<file path="config.mk">
export PLATFORM = asap7
export DESIGN_NAME = wb_stage
export DESIGN_NICKNAME = d
export VERILOG_FILES = /design/src/rtl/wb_stage.sv
export SDC_FILE = /design/constraint.sdc
export NUM_CORES = 1
export LEC_CHECK = 0
export BUFFER_PORTS_ARGS = -buffer_cell BUFx2_ASAP7_75t_R
export CAP_MARGIN = 20
export CORE_AREA = 1 1 19.6 19.8
export CORNER = BC
export DETAILED_ROUTE_END_ITERATION = 10
export DIE_AREA = 0 0 20.6 20.8
export PLACE_DENSITY = 0.78
export SLEW_MARGIN = 20
export SYNTH_ARGS = -nofsm -noshare
export SYNTH_HDL_FRONTEND = slang
export SYNTH_SLANG_ARGS = --single-unit
</file>
<file path="constraint.sdc">
# times in ps, capacitances in fF
create_clock -name clk -period 232 [get_ports clk]
set_input_delay 23.2 -clock clk [delete_from_list [all_inputs] [get_ports clk]]
set_output_delay 23.2 -clock clk [all_outputs]
set_load 1 [all_outputs]
</file>
<file path="src/rtl/wb_stage.sv">
// Writeback stage: merges ALU (FIFO-buffered) and LSU (one-entry hold) results into one
// registered regfile write per cycle, with a combinational bypass of the in-flight write.
module wb_stage #(
    parameter int XLEN         = 32,
    parameter int AW           = 5,
    parameter int ALU_DEPTH    = 4,
    parameter int STARVE_LIMIT = 3
) (
    input  logic            clk,
    input  logic            rst,
    input  logic            flush,
    input  logic            alu_valid,
    output logic            alu_ready,
    input  logic [AW-1:0]   alu_rd,
    input  logic [XLEN-1:0] alu_data,
    input  logic            lsu_valid,
    output logic            lsu_ready,
    input  logic [AW-1:0]   lsu_rd,
    input  logic [XLEN-1:0] lsu_data,
    output logic            rf_wen,
    output logic [AW-1:0]   rf_waddr,
    output logic [XLEN-1:0] rf_wdata,
    input  logic [AW-1:0]   q_addr,
    output logic            q_hit,
    output logic [XLEN-1:0] q_data,
    output logic [31:0]     commit_cnt
);

    localparam int PW = $clog2(ALU_DEPTH);
    localparam int SW = $clog2(STARVE_LIMIT + 1);
    localparam logic [SW-1:0] STARVE_MAX = SW'(STARVE_LIMIT);

    // Handshakes: a transfer happens on a rising edge where valid && ready are both high;
    // ready depends only on registered state, never on the same-cycle valid.

    logic [AW-1:0]   fifo_rd_mem   [ALU_DEPTH];
    logic [XLEN-1:0] fifo_data_mem [ALU_DEPTH];
    logic [PW:0]     wr_ptr_q, wr_ptr_d;
    logic [PW:0]     rd_ptr_q, rd_ptr_d;

    logic            hold_valid_q, hold_valid_d;
    logic [AW-1:0]   hold_rd_q,    hold_rd_d;
    logic [XLEN-1:0] hold_data_q,  hold_data_d;

    logic [SW-1:0]   starve_q, starve_d;

    logic            rf_wen_q,   rf_wen_d;
    logic [AW-1:0]   rf_waddr_q, rf_waddr_d;
    logic [XLEN-1:0] rf_wdata_q, rf_wdata_d;
    logic [31:0]     commit_cnt_q, commit_cnt_d;

    logic            fifo_empty, fifo_full;
    logic            alu_pend, lsu_pend;
    logic            alu_win, lsu_win;
    logic            push, pop;
    logic [AW-1:0]   head_rd;
    logic [XLEN-1:0] head_data;
    logic            c_valid;
    logic [AW-1:0]   c_rd;
    logic [XLEN-1:0] c_data;

    assign fifo_empty = (wr_ptr_q == rd_ptr_q);
    assign fifo_full  = (wr_ptr_q[PW] != rd_ptr_q[PW]) &&
                        (wr_ptr_q[PW-1:0] == rd_ptr_q[PW-1:0]);
    assign alu_ready  = !fifo_full;
    assign lsu_ready  = !hold_valid_q;

    assign head_rd    = fifo_rd_mem[rd_ptr_q[PW-1:0]];
    assign head_data  = fifo_data_mem[rd_ptr_q[PW-1:0]];

    always_comb begin
        alu_pend = !fifo_empty;
        lsu_pend = hold_valid_q;
        alu_win  = alu_pend && (!lsu_pend || (starve_q == STARVE_MAX));
        lsu_win  = lsu_pend && !alu_win;
        push     = alu_valid && alu_ready && !flush;
        pop      = alu_win;
    end

    // A flush snaps the read pointer onto the write pointer; the dropped push keeps wr fixed.
    always_comb begin
        wr_ptr_d = wr_ptr_q + (PW+1)'(push);
        rd_ptr_d = flush ? wr_ptr_q : rd_ptr_q + (PW+1)'(pop);
    end

    always_comb begin
        starve_d = starve_q;
        if (flush || !alu_pend || alu_win) begin
            starve_d = '0;
        end else if (lsu_win && (starve_q != STARVE_MAX)) begin
            starve_d = starve_q + SW'(1);
        end
    end

    always_comb begin
        hold_valid_d = hold_valid_q;
        hold_rd_d    = hold_rd_q;
        hold_data_d  = hold_data_q;
        if (lsu_win) begin
            hold_valid_d = 1'b0;
        end else if (lsu_valid && lsu_ready) begin
            hold_valid_d = 1'b1;
            hold_rd_d    = lsu_rd;
            hold_data_d  = lsu_data;
        end
    end

    // A flushed ALU head still consumes the arbitration slot but writes nothing.
    always_comb begin
        c_valid      = lsu_win || (alu_win && !flush);
        c_rd         = lsu_win ? hold_rd_q   : head_rd;
        c_data       = lsu_win ? hold_data_q : head_data;
        rf_wen_d     = c_valid && (c_rd != '0);
        rf_waddr_d   = rf_wen_d ? c_rd   : rf_waddr_q;
        rf_wdata_d   = rf_wen_d ? c_data : rf_wdata_q;
        commit_cnt_d = commit_cnt_q + 32'(rf_wen_d);
    end

    always_ff @(posedge clk) begin
        if (push) begin
            fifo_rd_mem[wr_ptr_q[PW-1:0]]   <= alu_rd;
            fifo_data_mem[wr_ptr_q[PW-1:0]] <= alu_data;
        end
    end

    always_ff @(posedge clk or negedge rst) begin
        if (!rst) begin
            wr_ptr_q     <= '0;
            rd_ptr_q     <= '0;
            hold_valid_q <= 1'b0;
            hold_rd_q    <= '0;
            hold_data_q  <= '0;
            starve_q     <= '0;
            rf_wen_q     <= 1'b0;
            rf_waddr_q   <= '0;
            rf_wdata_q   <= '0;
            commit_cnt_q <= '0;
        end else begin
            wr_ptr_q     <= wr_ptr_d;
            rd_ptr_q     <= rd_ptr_d;
            hold_valid_q <= hold_valid_d;
            hold_rd_q    <= hold_rd_d;
            hold_data_q  <= hold_data_d;
            starve_q     <= starve_d;
            rf_wen_q     <= rf_wen_d;
            rf_waddr_q   <= rf_waddr_d;
            rf_wdata_q   <= rf_wdata_d;
            commit_cnt_q <= commit_cnt_d;
        end
    end

    assign rf_wen     = rf_wen_q;
    assign rf_waddr   = rf_waddr_q;
    assign rf_wdata   = rf_wdata_q;
    assign commit_cnt = commit_cnt_q;

    assign q_hit  = rf_wen_q && (rf_waddr_q == q_addr) && (q_addr != '0);
    assign q_data = q_hit ? rf_wdata_q : '0;

endmodule

</file>
Yosys cells after proc, flatten, opt, wreduce, memory -nomap -nowiden
Memories as Yosys holds them, arrays and structs flattened.
Index checks and enable logic that the tools add are counted.
{"block": "op_classes", "add_sub_neg": 4, "eq_ne": 6, "mux": 10, "bitwise_logic": 1, "reduce_logical": 25}
{"operator": "$mux W32", "n": 2}
{"operator": "$add A32 B1 Y32", "n": 1}
{"operator": "$logic_and A1 B1 Y1", "n": 11}
{"operator": "$reduce_bool A5 Y1", "n": 2}
{"operator": "$add A3 B1 Y3", "n": 2}
{"operator": "$eq A5 B5 Y1", "n": 1}
{"operator": "$logic_not A1 Y1", "n": 5}
{"operator": "$mux W5", "n": 1}
{"operator": "$logic_or A1 B1 Y1", "n": 4}
{"operator": "$mux W1", "n": 4}
{"operator": "$mux W2", "n": 2}
{"operator": "$reduce_bool A2 Y1", "n": 2}
{"operator": "$eq A3 B3 Y1", "n": 1}
{"operator": "$mux W3", "n": 1}
{"operator": "$add A2 B1 Y2 const B", "n": 1}
{"operator": "$eq A2 B2 Y1", "n": 1}
{"operator": "$eq A2 B2 Y1 const B", "n": 1}
{"operator": "$ne A2 B2 Y1 const B", "n": 1}
{"operator": "$reduce_and A2 Y1", "n": 1}
{"operator": "$ne A1 B1 Y1", "n": 1}
{"operator": "$not A1 Y1", "n": 1}
{"block": "totals", "reg_bits": 116, "ramBits": 148, "in_bits": 84, "output_inout_bits": 105, "n_memories": 2}
{"name": "fifo_data_mem", "words": 4, "word_bits": 32, "read_ports": 1, "rd_clocked_by_memory_dff": 0, "write_ports": 1, "line_no": "37", "source": "logic [XLEN-1:0] fifo_data_mem [ALU_DEPTH];"}
{"name": "fifo_rd_mem", "words": 4, "word_bits": 5, "read_ports": 1, "rd_clocked_by_memory_dff": 0, "write_ports": 1, "line_no": "36", "source": "logic [AW-1:0] fifo_rd_mem [ALU_DEPTH];"}

Depth between registers and ports, before layout
Gate-level depths: netlist of the first run.
{"block": "logic_depth", "depth_word": 9, "depth_mapped": 12}

Worst setup path after synthesis of the first run
OpenSTA, ideal clock, no wires.
{"block": "synth_timing", "path_type": "register to register", "start": "register rd_ptr_q[1]", "end": "register commit_cnt_q[8], in the netlist commit_cnt[8]", "setup_time_ps": 15.3, "t_arrival_ps": 242.9, "t_required_ps": 216.7, "slack_ps": -26.2, "stages_incl_launch_ff": 13, "path_buffers": 4, "period_less_slack_ps": 258.2, "path_cell_list": "DFFASRHQNx1 > BUFx6f > BUFx4f > NAND2x1 > OA211x2 > OR4x1 > OAI21x1 > AO31x2 > BUFx6f > OR2x2 > BUFx6f > OR3x1 > XNOR2x1"}
{"block": "synth_via", "elab_chain_cells": 9, "elab_cells_between_ends": 12}
{"element": "from (decl)", "line_no": "39", "source": "logic [PW:0] rd_ptr_q, rd_ptr_d;"}
{"element": "from (signal assigned)", "line_no": "140", "source": "rd_ptr_q <= rd_ptr_d;"}
{"element": "$eq A3 B3 Y1", "line_no": "62", "source": "assign fifo_empty = (wr_ptr_q == rd_ptr_q);"}
{"element": "$logic_not A1 Y1", "line_no": "72", "source": "alu_pend = !fifo_empty;"}
{"element": "$logic_and A1 B1 Y1", "line_no": "74", "source": "alu_win = alu_pend && (!lsu_pend || (starve_q == STARVE_MAX));"}
{"element": "$logic_not A1 Y1", "line_no": "75", "source": "lsu_win = lsu_pend && !alu_win;"}
{"element": "$logic_and A1 B1 Y1", "line_no": "75"}
{"element": "$mux W5", "line_no": "111", "source": "c_rd = lsu_win ? hold_rd_q : head_rd;"}
{"element": "$reduce_bool A5 Y1", "line_no": "113", "source": "rf_wen_d = c_valid && (c_rd != '0);"}
{"element": "$logic_and A1 B1 Y1 (*)", "line_no": "113"}
{"element": "$add A32 B1 Y32 (*)", "line_no": "116", "source": "commit_cnt_d = commit_cnt_q + 32'(rf_wen_d);"}
{"element": "via commit_cnt_d[8]", "line_no": "50", "source": "logic [31:0] commit_cnt_q, commit_cnt_d;"}
{"element": "to (signal assigned)", "line_no": "148", "source": "commit_cnt_q <= commit_cnt_d;"}
{"element": "to (decl)", "line_no": "50"}
The timed path passes the listed nets; every way through them passes the cells marked *.
A chain may end at the register's enable or synchronous reset.

Worst setup path in the final report of the first run
{"block": "layout_timing", "start": "register rf_waddr_q[2], in the netlist rf_waddr[2]", "end": "output port q_data[18]"}
{"block": "layout_via", "elab_chain_cells": 4}
{"element": "from (decl)", "line_no": "48", "source": "logic [AW-1:0] rf_waddr_q, rf_waddr_d;"}
{"element": "from (signal assigned)", "line_no": "146", "source": "rf_waddr_q <= rf_waddr_d;"}
{"element": "$eq A5 B5 Y1", "line_no": "157", "source": "assign q_hit = rf_wen_q && (rf_waddr_q == q_addr) && (q_addr != '0);"}
{"element": "$logic_and A1 B1 Y1 (2 in series)", "line_no": "157"}
{"element": "$mux W32", "line_no": "158", "source": "assign q_data = q_hit ? rf_wdata_q : '0;"}
{"element": "to (decl)", "line_no": "25", "source": "output logic [XLEN-1:0] q_data,"}
No other way between the ends.

==> results of run 1 <==
worst reg2reg max path: cells and delay by family (launching register included):
kind	cells	stage delay [ps]
compound gates	3	63
xor+xnor	2	49
buf+inv	2	41
flops	1	50
simple gates	3	58
cell type report:
cell class	count	area, µm²	area share
Multi-Input combinational cell	809	87.2	0.343
Sequential cell	264	87.1	0.343
Timing Repair Buffer	616	54.7	0.215
Inverter	192	8.49	0.0334
Clock buffer	50	7.48	0.0294
Tie cell	116	5.07	0.0200
Tap cell	138	4.02	0.0158
Clock inverter	2	0.146	0.000574
Yosys cell counts, drive strengths merged:
master and instances:
AND3 30, OR4 11, AO21 219, AND4 2
AO221 2, DFFHQN 148, OAI22 1, INV 192
NOR2 155, BUF 89, OA211 105, XOR2 4
AND5 1, OA31 1, OA21 15, XNOR2 27
NOR3 1, AND2 49, OR2 8, OR3 64
AOI21 7, AO31 2, NAND2 82, TIEHI 1
OAI21 13, AOI22 1, DFFASRHQN 116, OR5 3
kinds of logic after synthesis:
logic type | after synthesis | share of synthesized area
compound gates | 366 | 0.203
other cells | 1 | 0.000243
flops | 264 | 0.483
simple gates | 406 | 0.200
xor+xnor | 31 | 0.0281
buf+inv | 281 | 0.0862
through the flow:
step	cells	util	hold slack, ps	TNS [ps]	worst slack [ps]
after floorplan	1464	-	6.30	-675	-22.6
after global placement	1792	0.594	28.2	-3375	-38.4
after detailed placement	1792	0.594	28.1	-3693	-41.7
after CTS	2173	0.714	0.0290	-6772	-52.8
after global routing	2187	0.737	-0.180	-9196	-59.1
final	2187	0.737	3.43	-7900	-53.5
metal layers:
layer / vias up / wire length (µm) / global-route usage
M7: - / 0 / 0
M5: 0 / 152 / 0.0255
M3: 1315 / 2470 / 0.267
M2: 8160 / 1580 / 0.299
M6: 0 / 0 / 0
M4: 168 / 661 / 0.0251
M1: 5641 / - / -
path summary, 6_finish.rpt:
check / from / endpoint / slack (ps) / cells after the start
worst max register to register: rd_ptr_q[1]$_DFF_PN0_ / commit_cnt[13]$_DFF_PN0_ / -42 / 10
worst max-delay path: rf_waddr[2]$_DFFE_PN0P_ / q_data[18] / -54 / 6
worst min register to register: fifo_data_mem[2][20]$_DFFE_PP_ / fifo_data_mem[2][20]$_DFFE_PP_ / 44 / 2
worst min-delay path: alu_rd[0] / fifo_rd_mem[0][0]$_DFFE_PP_ / 3 / 5
min in group asynchronous: rst / rf_wdata[3]$_DFFE_PN0P_ / 7 / 5
max in group asynchronous: rst / rf_wdata[20]$_DFFE_PN0P_ / 160 / 7
power by group:
group | internal [mW] | total [mW] | switching, mW
logic | 3.12 | 5.54 | 2.42
registers | 3.08 | 3.76 | 0.682
clock network | 0.811 | 1.41 | 0.603
total | 7.01 | 10.7 | 3.71
timing repair:
action / CTS / global route
setup buffers: 25 / 10
gates cloned: 35 / 4
hold endpoints to repair: 306 / 7
hold buffers: 269 / 4
pin swaps: 56 / 29
setup endpoints to repair: 242 / 255
resized for setup: 200 / 116
sequential cells by signal, summed over array words and instances, names as in the netlist, 3 cells and up:
name and flops:
wr_ptr_q 3, commit_cnt 32, hold_data_q 32, rd_ptr_q 3, rf_wdata 32, fifo_rd_mem 20, fifo_data_mem 128, rf_waddr 5
hold_rd_q 5
==> results by group, run 1 <==
Yosys
  • Biggest area consumer among synthesized cells: DFFASRHQNx1
  • Seq/Total Area, Yosys: 0.483
  • Post-synthesis register bit count: 264
  • Post-Syn Area: 180 µm²
  • Post-Syn Instances: 1349
  • Yosys top cell area share: 0.244
  • Warnings, synthesis: 1
  • Synth unique cells: 35
  • Mean Syn Cell Area: 0.134 µm²
  • Synth top area cells: DFFASRHQNx1 (24%), DFFHQNx1 (24%), AO21x1 (11%)

Clocking
  • Root buffer cell: BUFx4
  • Clk buf depth: 3
  • CTS tree: done
  • CTS buffer count: 29
  • H-tree depth: 1
  • Clock slew at reported path FFs: 13 ps
  • # clock sinks: 264
  • Clock latency on the worst-skew pair: 76 ps

STA
  • Setup violators final: 255
  • Slew @ Worst Pin: 105 ps
  • Final hold violation count: 0
  • RSZ-0062 raised after global routing: yes
  • Slew HR: 0.673
  • Final period utilization: 1.23
  • Min Clock Period, post-route: 286 ps
  • Max Fclk: 3.50 GHz
  • Final Slew Violations: 0
  • Post-route setup slack: -53.5 ps
  • Clk_skew: 5.54 ps

Cells and area
  • Most frequent cells in the layout: BUFx2 (448), AO21x1 (218), INVx1 (189), DFFHQNx1 (148)
  • Share of post-route cells with drive strength above 1: 0.485
  • Commonest non-fill, non-tap cell in the layout: BUFx2
  • Fillers: 1443
  • Final instance area: 254 µm²
  • Ant. Diodes: 0
  • Area grow syn2layout: 41.0%
  • Final nets: 2112

Hold path
  • Worst hold path type: input pin to register

Critical path
  • CP max FO: 7
  • Crit path largest cell delay: 47 ps
  • CP endpoint kind: primary output
  • Slowest cell on crit path: DFFASRHQNx1
  • CP top delay family: flip-flops
  • CP Data Arrival Time: 262 ps
  • Crit-path cells: XNOR2x2 > OR5x1 > AO21x2 > BUFx6f > NOR2x1 > BUFx2
  • WS Path Type: register to primary output
  • CP bufs+invs: 2
  • Required time worst endpoint: 209 ps
  • Startpoint Class: register

Placement
  • Placed standard-cell area: 205 µm²
  • Gpl congestion: 0.597
  • Hpwl dp: 2800 µm
  • I/O Buffers: 188

Run
  • Max_cap viols: 0

Global route
  • First-pass GRT wire length: 7090 µm
  • Vias in the first global route: 13700
  • GRT Residual Overflow: 0
  • Largest net degree at the start of global routing: 55
  • Tot GR Track Use: 0.127

Route
  • Vias per cell: 6.99
  • Post-Route WL: 4860 µm
  • Remaining antenna violation count: 0
  • Per-cell routed wire length: 2.22 µm
  • Violation count after the first detailed-routing iteration: 393
  • Drt pass-1 iters: 4
  • # DRC: 0
  • Via count: 15300

Pwr
  • Peak supply drop: 13300 µV
  • Total power: 10.7 mW
  • Leakage: 159 nW
  • Power per cell area: 42200 mW/mm²

Floorplanning
  • Die Span X: 20.6 µm
  • Initial cell density of the core: 0.522
  • CORE AREA: 345 µm²
  • Die height: 20.8 µm
  • Io pins: 189
  • Row cnt: 69
  • Die area: 428 µm²

Outcome
  • Failing checks: negative setup slack
  • Status: finished, violations left
Power figures use the tool's default switching activity.
==> run 2: changes to the inputs <==
--- a/config.mk
+++ b/config.mk
@@ -7,11 +7,13 @@
 export LEC_CHECK = 0
 export BUFFER_PORTS_ARGS = -buffer_cell BUFx2_ASAP7_75t_R
 export CAP_MARGIN = 20
-export CORE_AREA = 1 1 19.6 19.8
+export CELL_PAD_IN_SITES_DETAIL_PLACEMENT = 0
+export CELL_PAD_IN_SITES_GLOBAL_PLACEMENT = 1
+export CORE_AREA = 1 1 21.9 22.1
 export CORNER = BC
 export DETAILED_ROUTE_END_ITERATION = 10
-export DIE_AREA = 0 0 20.6 20.8
-export PLACE_DENSITY = 0.78
+export DIE_AREA = 0 0 22.9 23.1
+export PLACE_DENSITY = 0.75
 export SLEW_MARGIN = 20
 export SYNTH_ARGS = -nofsm -noshare
 export SYNTH_HDL_FRONTEND = slang
==> results by group, run 2 (same netlist as run 1, synthesis figures left out) <==
Pwr
  • Peak supply drop: 12800 µV
  • Leakage: 160 nW
  • Logic pwr share: 0.515
  • Switching power share of the total: 0.341
  • Clk network pwr share: 0.135
  • Cell internal pwr: 7.07 mW
  • Seq pwr share: 0.350
  • Power per cell area: 41800 mW/mm²
  • Net Sw Power: 3.65 mW

Cells and area
  • Max reg flops: 128
  • Area grow syn2layout: 42.3%
  • Share of post-route cells with drive strength above 1: 0.491
  • Final nets: 2141
  • Most frequent cells in the layout: BUFx2 (475), AO21x1 (218), INVx1 (190), DFFHQNx1 (148)
  • Ant. Diodes: 0
  • Final instance area: 257 µm²
  • Commonest non-fill, non-tap cell in the layout: BUFx2

STA
  • Slew HR: 0.0320
  • RSZ-0062 raised after global routing: yes
  • Final period utilization: 1.51
  • Post-route setup slack: -119 ps
  • Min Clock Period, post-route: 351 ps
  • Clk_skew: 6.16 ps
  • Max Fclk: 2.85 GHz
  • Min Hold Slack: 4.80 ps
  • Final Slew Violations: 0
  • Setup violators final: 247
  • Final hold violation count: 0
  • Slew @ Worst Pin: 310 ps

Route
  • # DRC: 0
  • WL M4: 457 µm
  • Violation count after the first detailed-routing iteration: 245
  • WL M2: 1910 µm
  • Remaining antenna violation count: 0
  • M3 Wirelength: 2290 µm
  • Post-Route WL: 4810 µm
  • Vias per cell: 6.63
  • Via count: 14800
  • Drt pass-1 iters: 4
  • Per-cell routed wire length: 2.15 µm

Clocking
  • # clock sinks: 264
  • Clock slew at reported path FFs: 12 ps
  • H-tree depth: 1
  • Clk buf depth: 3
  • CTS tree: done
  • CTS buffer count: 31
  • Clock latency on the worst-skew pair: 79 ps
  • Root buffer cell: BUFx4

Critical path
  • Slowest cell on crit path: OA211x2
  • Startpoint Class: register
  • WS Path Type: register to register
  • CP Data Arrival Time: 422 ps
  • CP bufs+invs: 2
  • CP top delay family: compound AO/OA/AOI/OAI gates
  • CP most frequent cell: OA211x2
  • CP max FO: 124
  • Crit path largest cell delay: 67 ps
  • Required time worst endpoint: 302 ps
  • Crit-path cells: BUFx6f > BUFx24 > OA211x2 > OR3x1 > OA211x2 > AO21x1
  • CP endpoint kind: register

Placement
  • Hpwl dp: 3040 µm
  • I/O Buffers: 188
  • Gpl congestion: 0.565
  • Placed standard-cell area: 207 µm²

Floorplanning
  • Die height: 23.1 µm
  • Die area: 529 µm²
  • Row cnt: 77
  • Initial cell density of the core: 0.416
  • Io pins: 189
  • Die Span X: 22.9 µm
  • CORE AREA: 433 µm²

Run
  • Max_cap viols: 0

Global route
  • GRT Residual Overflow: 0
  • First-pass GRT wire length: 7080 µm
  • Vias in the first global route: 13200
  • Largest net degree at the start of global routing: 125
  • Tot GR Track Use: 0.103

Outcome
  • Failing checks: negative setup slack
  • Status: finished, violations left

Hold path
  • Worst hold path type: input pin to register
[run 2: cell type report]
type | instances | area (µm²)
tie cells | 116 | 5.07
inverters | 192 | 8.47
clock buffers | 56 | 7.79
fillers | 2279 | 177
multi-input cells | 808 | 86.2
flip-flops and latches | 264 | 87.1
clock inverters | 2 | 0.117
well taps | 154 | 4.49
repair buffers | 644 | 57.3
[run 2: tightest hold or removal path, stage by stage]
cell and delay [ps]:
BUFx2 10, BUFx2 13, BUFx2 13, AND3x1 11
BUFx2 12, AO21x1 12
[run 2: what timing repair did]
item,CTS,global route
hold endpoints to repair,308,3
cloned,21,14
endpoints found under the setup margin,185,250
setup buffers,22,11
hold buffers,295,3
pin swaps,53,41
gates resized for setup,144,141
[run 2: metrics by stage]
| step | worst slack [ps] | power, mW | setup TNS, ps | cells | util |
|---|---|---|---|---|---|
| finish | -119 | 10.7 | -7879 | 2236 | 0.592 |
| global route | -86.3 | 11.0 | -8474 | 2236 | 0.592 |
| CTS | -59.1 | 10.3 | -5344 | 2213 | 0.569 |
| detailed placement | -38.8 | 8.25 | -2336 | 1817 | 0.478 |
| global placement | -36.4 | 8.22 | -2176 | 1817 | 0.478 |
| floorplan | -22.6 | 7.36 | -675 | 1464 | - |
[run 2: worst paths after layout]
kind | slack [ps] | endpoint | cells after the start | startpoint
min in group asynchronous | 11 | commit_cnt[1]$_DFF_PN0_ | 7 | rst
max in group asynchronous | 139 | hold_data_q[17]$_DFFE_PN0P_ | 7 | rst
hold / removal | 5 | hold_data_q[22]$_DFFE_PN0P_ | 6 | lsu_data[22]
hold reg to reg | 43 | commit_cnt[31]$_DFF_PN0_ | 2 | commit_cnt[31]$_DFF_PN0_
setup reg to reg | -119 | rf_wdata[17]$_DFFE_PN0P_ | 6 | rd_ptr_q[1]$_DFF_PN0_
setup / recovery | -119 | rf_wdata[17]$_DFFE_PN0P_ | 6 | rd_ptr_q[1]$_DFF_PN0_
[run 2: metal layers]
metal / part of all wire / GRT usage / vias up
M4: 0.095 / 0.0187 / 139
M3: 0.48 / 0.203 / 910
M2: 0.40 / 0.259 / 8072
M7: 0 / 0 / -
M1: - / - / 5705
M6: 0 / 0 / 0
M5: 0.031 / 0.0241 / 0
[run 2: power groups by stage]
stage | Combinational (mW) | Clock, mW | Sequential (mW)
2_1_floorplan | 3.72 | 0 | 3.64
3_3_place_gp | 4.54 | 0 | 3.68
3_5_place_dp | 4.57 | 0 | 3.68
4_1_cts | 5.15 | 1.46 | 3.66
5_1_grt | 5.72 | 1.51 | 3.79
6_report | 5.52 | 1.45 | 3.75
==> run 3: changes to the inputs <==
--- a/config.mk
+++ b/config.mk
@@ -9,11 +9,11 @@
 export CAP_MARGIN = 20
 export CELL_PAD_IN_SITES_DETAIL_PLACEMENT = 0
 export CELL_PAD_IN_SITES_GLOBAL_PLACEMENT = 1
-export CORE_AREA = 1 1 21.9 22.1
+export CORE_AREA = 1.5 1.5 21.4 21.6
 export CORNER = BC
 export DETAILED_ROUTE_END_ITERATION = 10
 export DIE_AREA = 0 0 22.9 23.1
-export PLACE_DENSITY = 0.75
+export PLACE_DENSITY = 0.78
 export SLEW_MARGIN = 20
 export SYNTH_ARGS = -nofsm -noshare
 export SYNTH_HDL_FRONTEND = slang
==> constraint.sdc (replaced) <==
# times in ps, capacitances in fF
create_clock -name clk -period 390 [get_ports clk]
set_input_delay 39 -clock clk [delete_from_list [all_inputs] [get_ports clk]]
set_output_delay 39 -clock clk [all_outputs]
set_load 1 [all_outputs]
==> results by group, run 3 (same netlist as run 1, synthesis figures left out) <==
Outcome
  • Status: completed

Cells and area
  • Share of post-route cells with drive strength above 1: 0.367
  • Most frequent cells in the layout: BUFx2 (404), AO21x1 (219), INVx1 (193), NOR2x1 (154), DFFHQNx1 (148)
  • Ant. Diodes: 0
  • Commonest non-fill, non-tap cell in the layout: BUFx2
  • Max reg flops: 128
  • Fin util: 0.556
  • Area grow syn2layout: 22.3%
  • Final nets: 1905

STA
  • Final period utilization: 0.918
  • Slew @ Worst Pin: 197 ps
  • Min Clock Period, post-route: 358 ps
  • RSZ-0062 raised after global routing: no
  • Slew HR: 0.385
  • Final hold violation count: 0
  • Final setup TNS: 0 ps
  • Final Slew Violations: 0
  • Setup violators final: 0
  • Clk_skew: 4.99 ps
  • Max Fclk: 2.79 GHz

Placement
  • Gpl congestion: 0.586
  • Hpwl dp: 2920 µm
  • I/O Buffers: 188

Global route
  • Routing usage on M2: 0.249
  • Vias in the first global route: 12100
  • Tot GR Track Use: 0.0960
  • Gr busiest metal: M2
  • GRT Residual Overflow: 0
  • First-pass GRT wire length: 6640 µm
  • Largest net degree at the start of global routing: 87
  • Grt M4 use: 0.0195
  • M3 usage: 0.178

Route
  • Post-Route WL: 4320 µm
  • Remaining antenna violation count: 0
  • Vias per cell: 6.76
  • Via count: 13500
  • # DRC: 0
  • Drt pass-1 iters: 4
  • Violation count after the first detailed-routing iteration: 300
  • Per-cell routed wire length: 2.17 µm

Critical path
  • CP Data Arrival Time: 319 ps
  • WS Path Type: register to primary output
  • R2r setup slk: 39 ps
  • R2R Path Start: wr_ptr_q[1]$_DFF_PN0_
  • CP endpoint kind: primary output
  • RR Endpoint: rf_wdata[16]$_DFFE_PN0P_
  • Startpoint Class: register
  • Setup crit start: rf_waddr[3]$_DFFE_PN0P_
  • Required time worst endpoint: 351 ps
  • R2r worst-path depth: 8
  • CP max FO: 27

Clocking
  • Post-CTS Setup Inserts: 0
  • # clock sinks: 264
  • Root buffer cell: BUFx4
  • Clk buf depth: 3
  • CTS tree: done
  • H-tree depth: 1
  • Clock latency on the worst-skew pair: 76 ps
  • Clock slew at reported path FFs: 12 ps
  • CTS buffer count: 30

Hold path
  • Hold path cells: 4
  • Worst hold path type: input pin to register
  • Hold endpoint: fifo_rd_mem[0][3]$_DFFE_PP_
  • Hold Startpoint: alu_rd[3]

Floorplanning
  • CORE AREA: 397 µm²
  • Row cnt: 74
  • Io pins: 189
  • Die Span X: 22.9 µm
  • Die area: 529 µm²
  • Die height: 23.1 µm
  • Initial cell density of the core: 0.454

Pwr
  • Power per cell area: 25200 mW/mm²
  • Leakage: 121 nW
  • Peak supply drop: 6660 µV

Run
  • Max_cap viols: 0
-- run 3: cell count changes in the layout (fill, tap and decap cells not counted), sizes merged --
cell / delta
AND3: -3
AO31: -1
BUF: -235
NOR2: -1
-- run 3: layout make-up --
type	count	area, µm²
Clock buffer	51	6.93
Inverter	192	8.41
Clock inverter	2	0.0875
Tie cell	116	5.07
Multi-Input combinational cell	803	77.7
Tap cell	148	4.32
Timing Repair Buffer	414	31.0
Sequential cell	264	87.1
Fill cell	2155	176
-- run 3: where the power goes --
group          switching [mW]  leakage (nW)  total, mW  internal (mW)
registers               0.344          36.4       2.18           1.83
logic                    1.20          79.0       2.59           1.38
clock network           0.354          5.70      0.786          0.432
total                    1.90           121       5.55           3.65
-- run 3: metal layers --
layer | share of wire | wire, µm
M5 | 0.037 | 158
M4 | 0.089 | 383
M3 | 0.44 | 1890
M2 | 0.44 | 1880
M6 | 0 | 0
M7 | 0 | 0
-- run 3: per-stage QoR --
stage	cell area [µm²]	cells	total power [mW]	setup slack, ps	hold slack (ps)
floorplan	185	1464	4.36	132	22.1
global placement	199	1733	4.69	48.8	42.1
detailed placement	199	1733	4.71	43.3	42.2
CTS	220	1983	5.55	38.8	0.104
global route	221	1990	5.74	23.4	0.325
finish	221	1990	5.55	31.8	5.76
-- run 3: timing repair --
| item | CTS | global route |
|---|---|---|
| resized for setup | 0 | 0 |
| hold buffers | 197 | 7 |
| endpoints found under the hold margin | 228 | 10 |
-- run 3: worst max path at each step --
stage | cells past startpoint | slack, ps | endpoint
2_1_floorplan | 12 | 132 | commit_cnt[8]$_DFF_PN0_
3_3_place_gp | 8 | 49 | rf_wdata[14]$_DFFE_PN0P_
3_5_place_dp | 8 | 43 | rf_wdata[9]$_DFFE_PN0P_
4_1_cts | 8 | 39 | rf_wdata[9]$_DFFE_PN0P_
5_1_grt | 6 | 23 | q_data[20]
6_report | 6 | 32 | q_data[20]
-- run 3: worst max-delay path: stages (launching register included) --
cell	delay, ps
DFFASRHQNx1	55
XNOR2x2	30
OR5x1	30
AO21x1	35
BUFx6f	30
NOR2x1	19
BUFx2	18
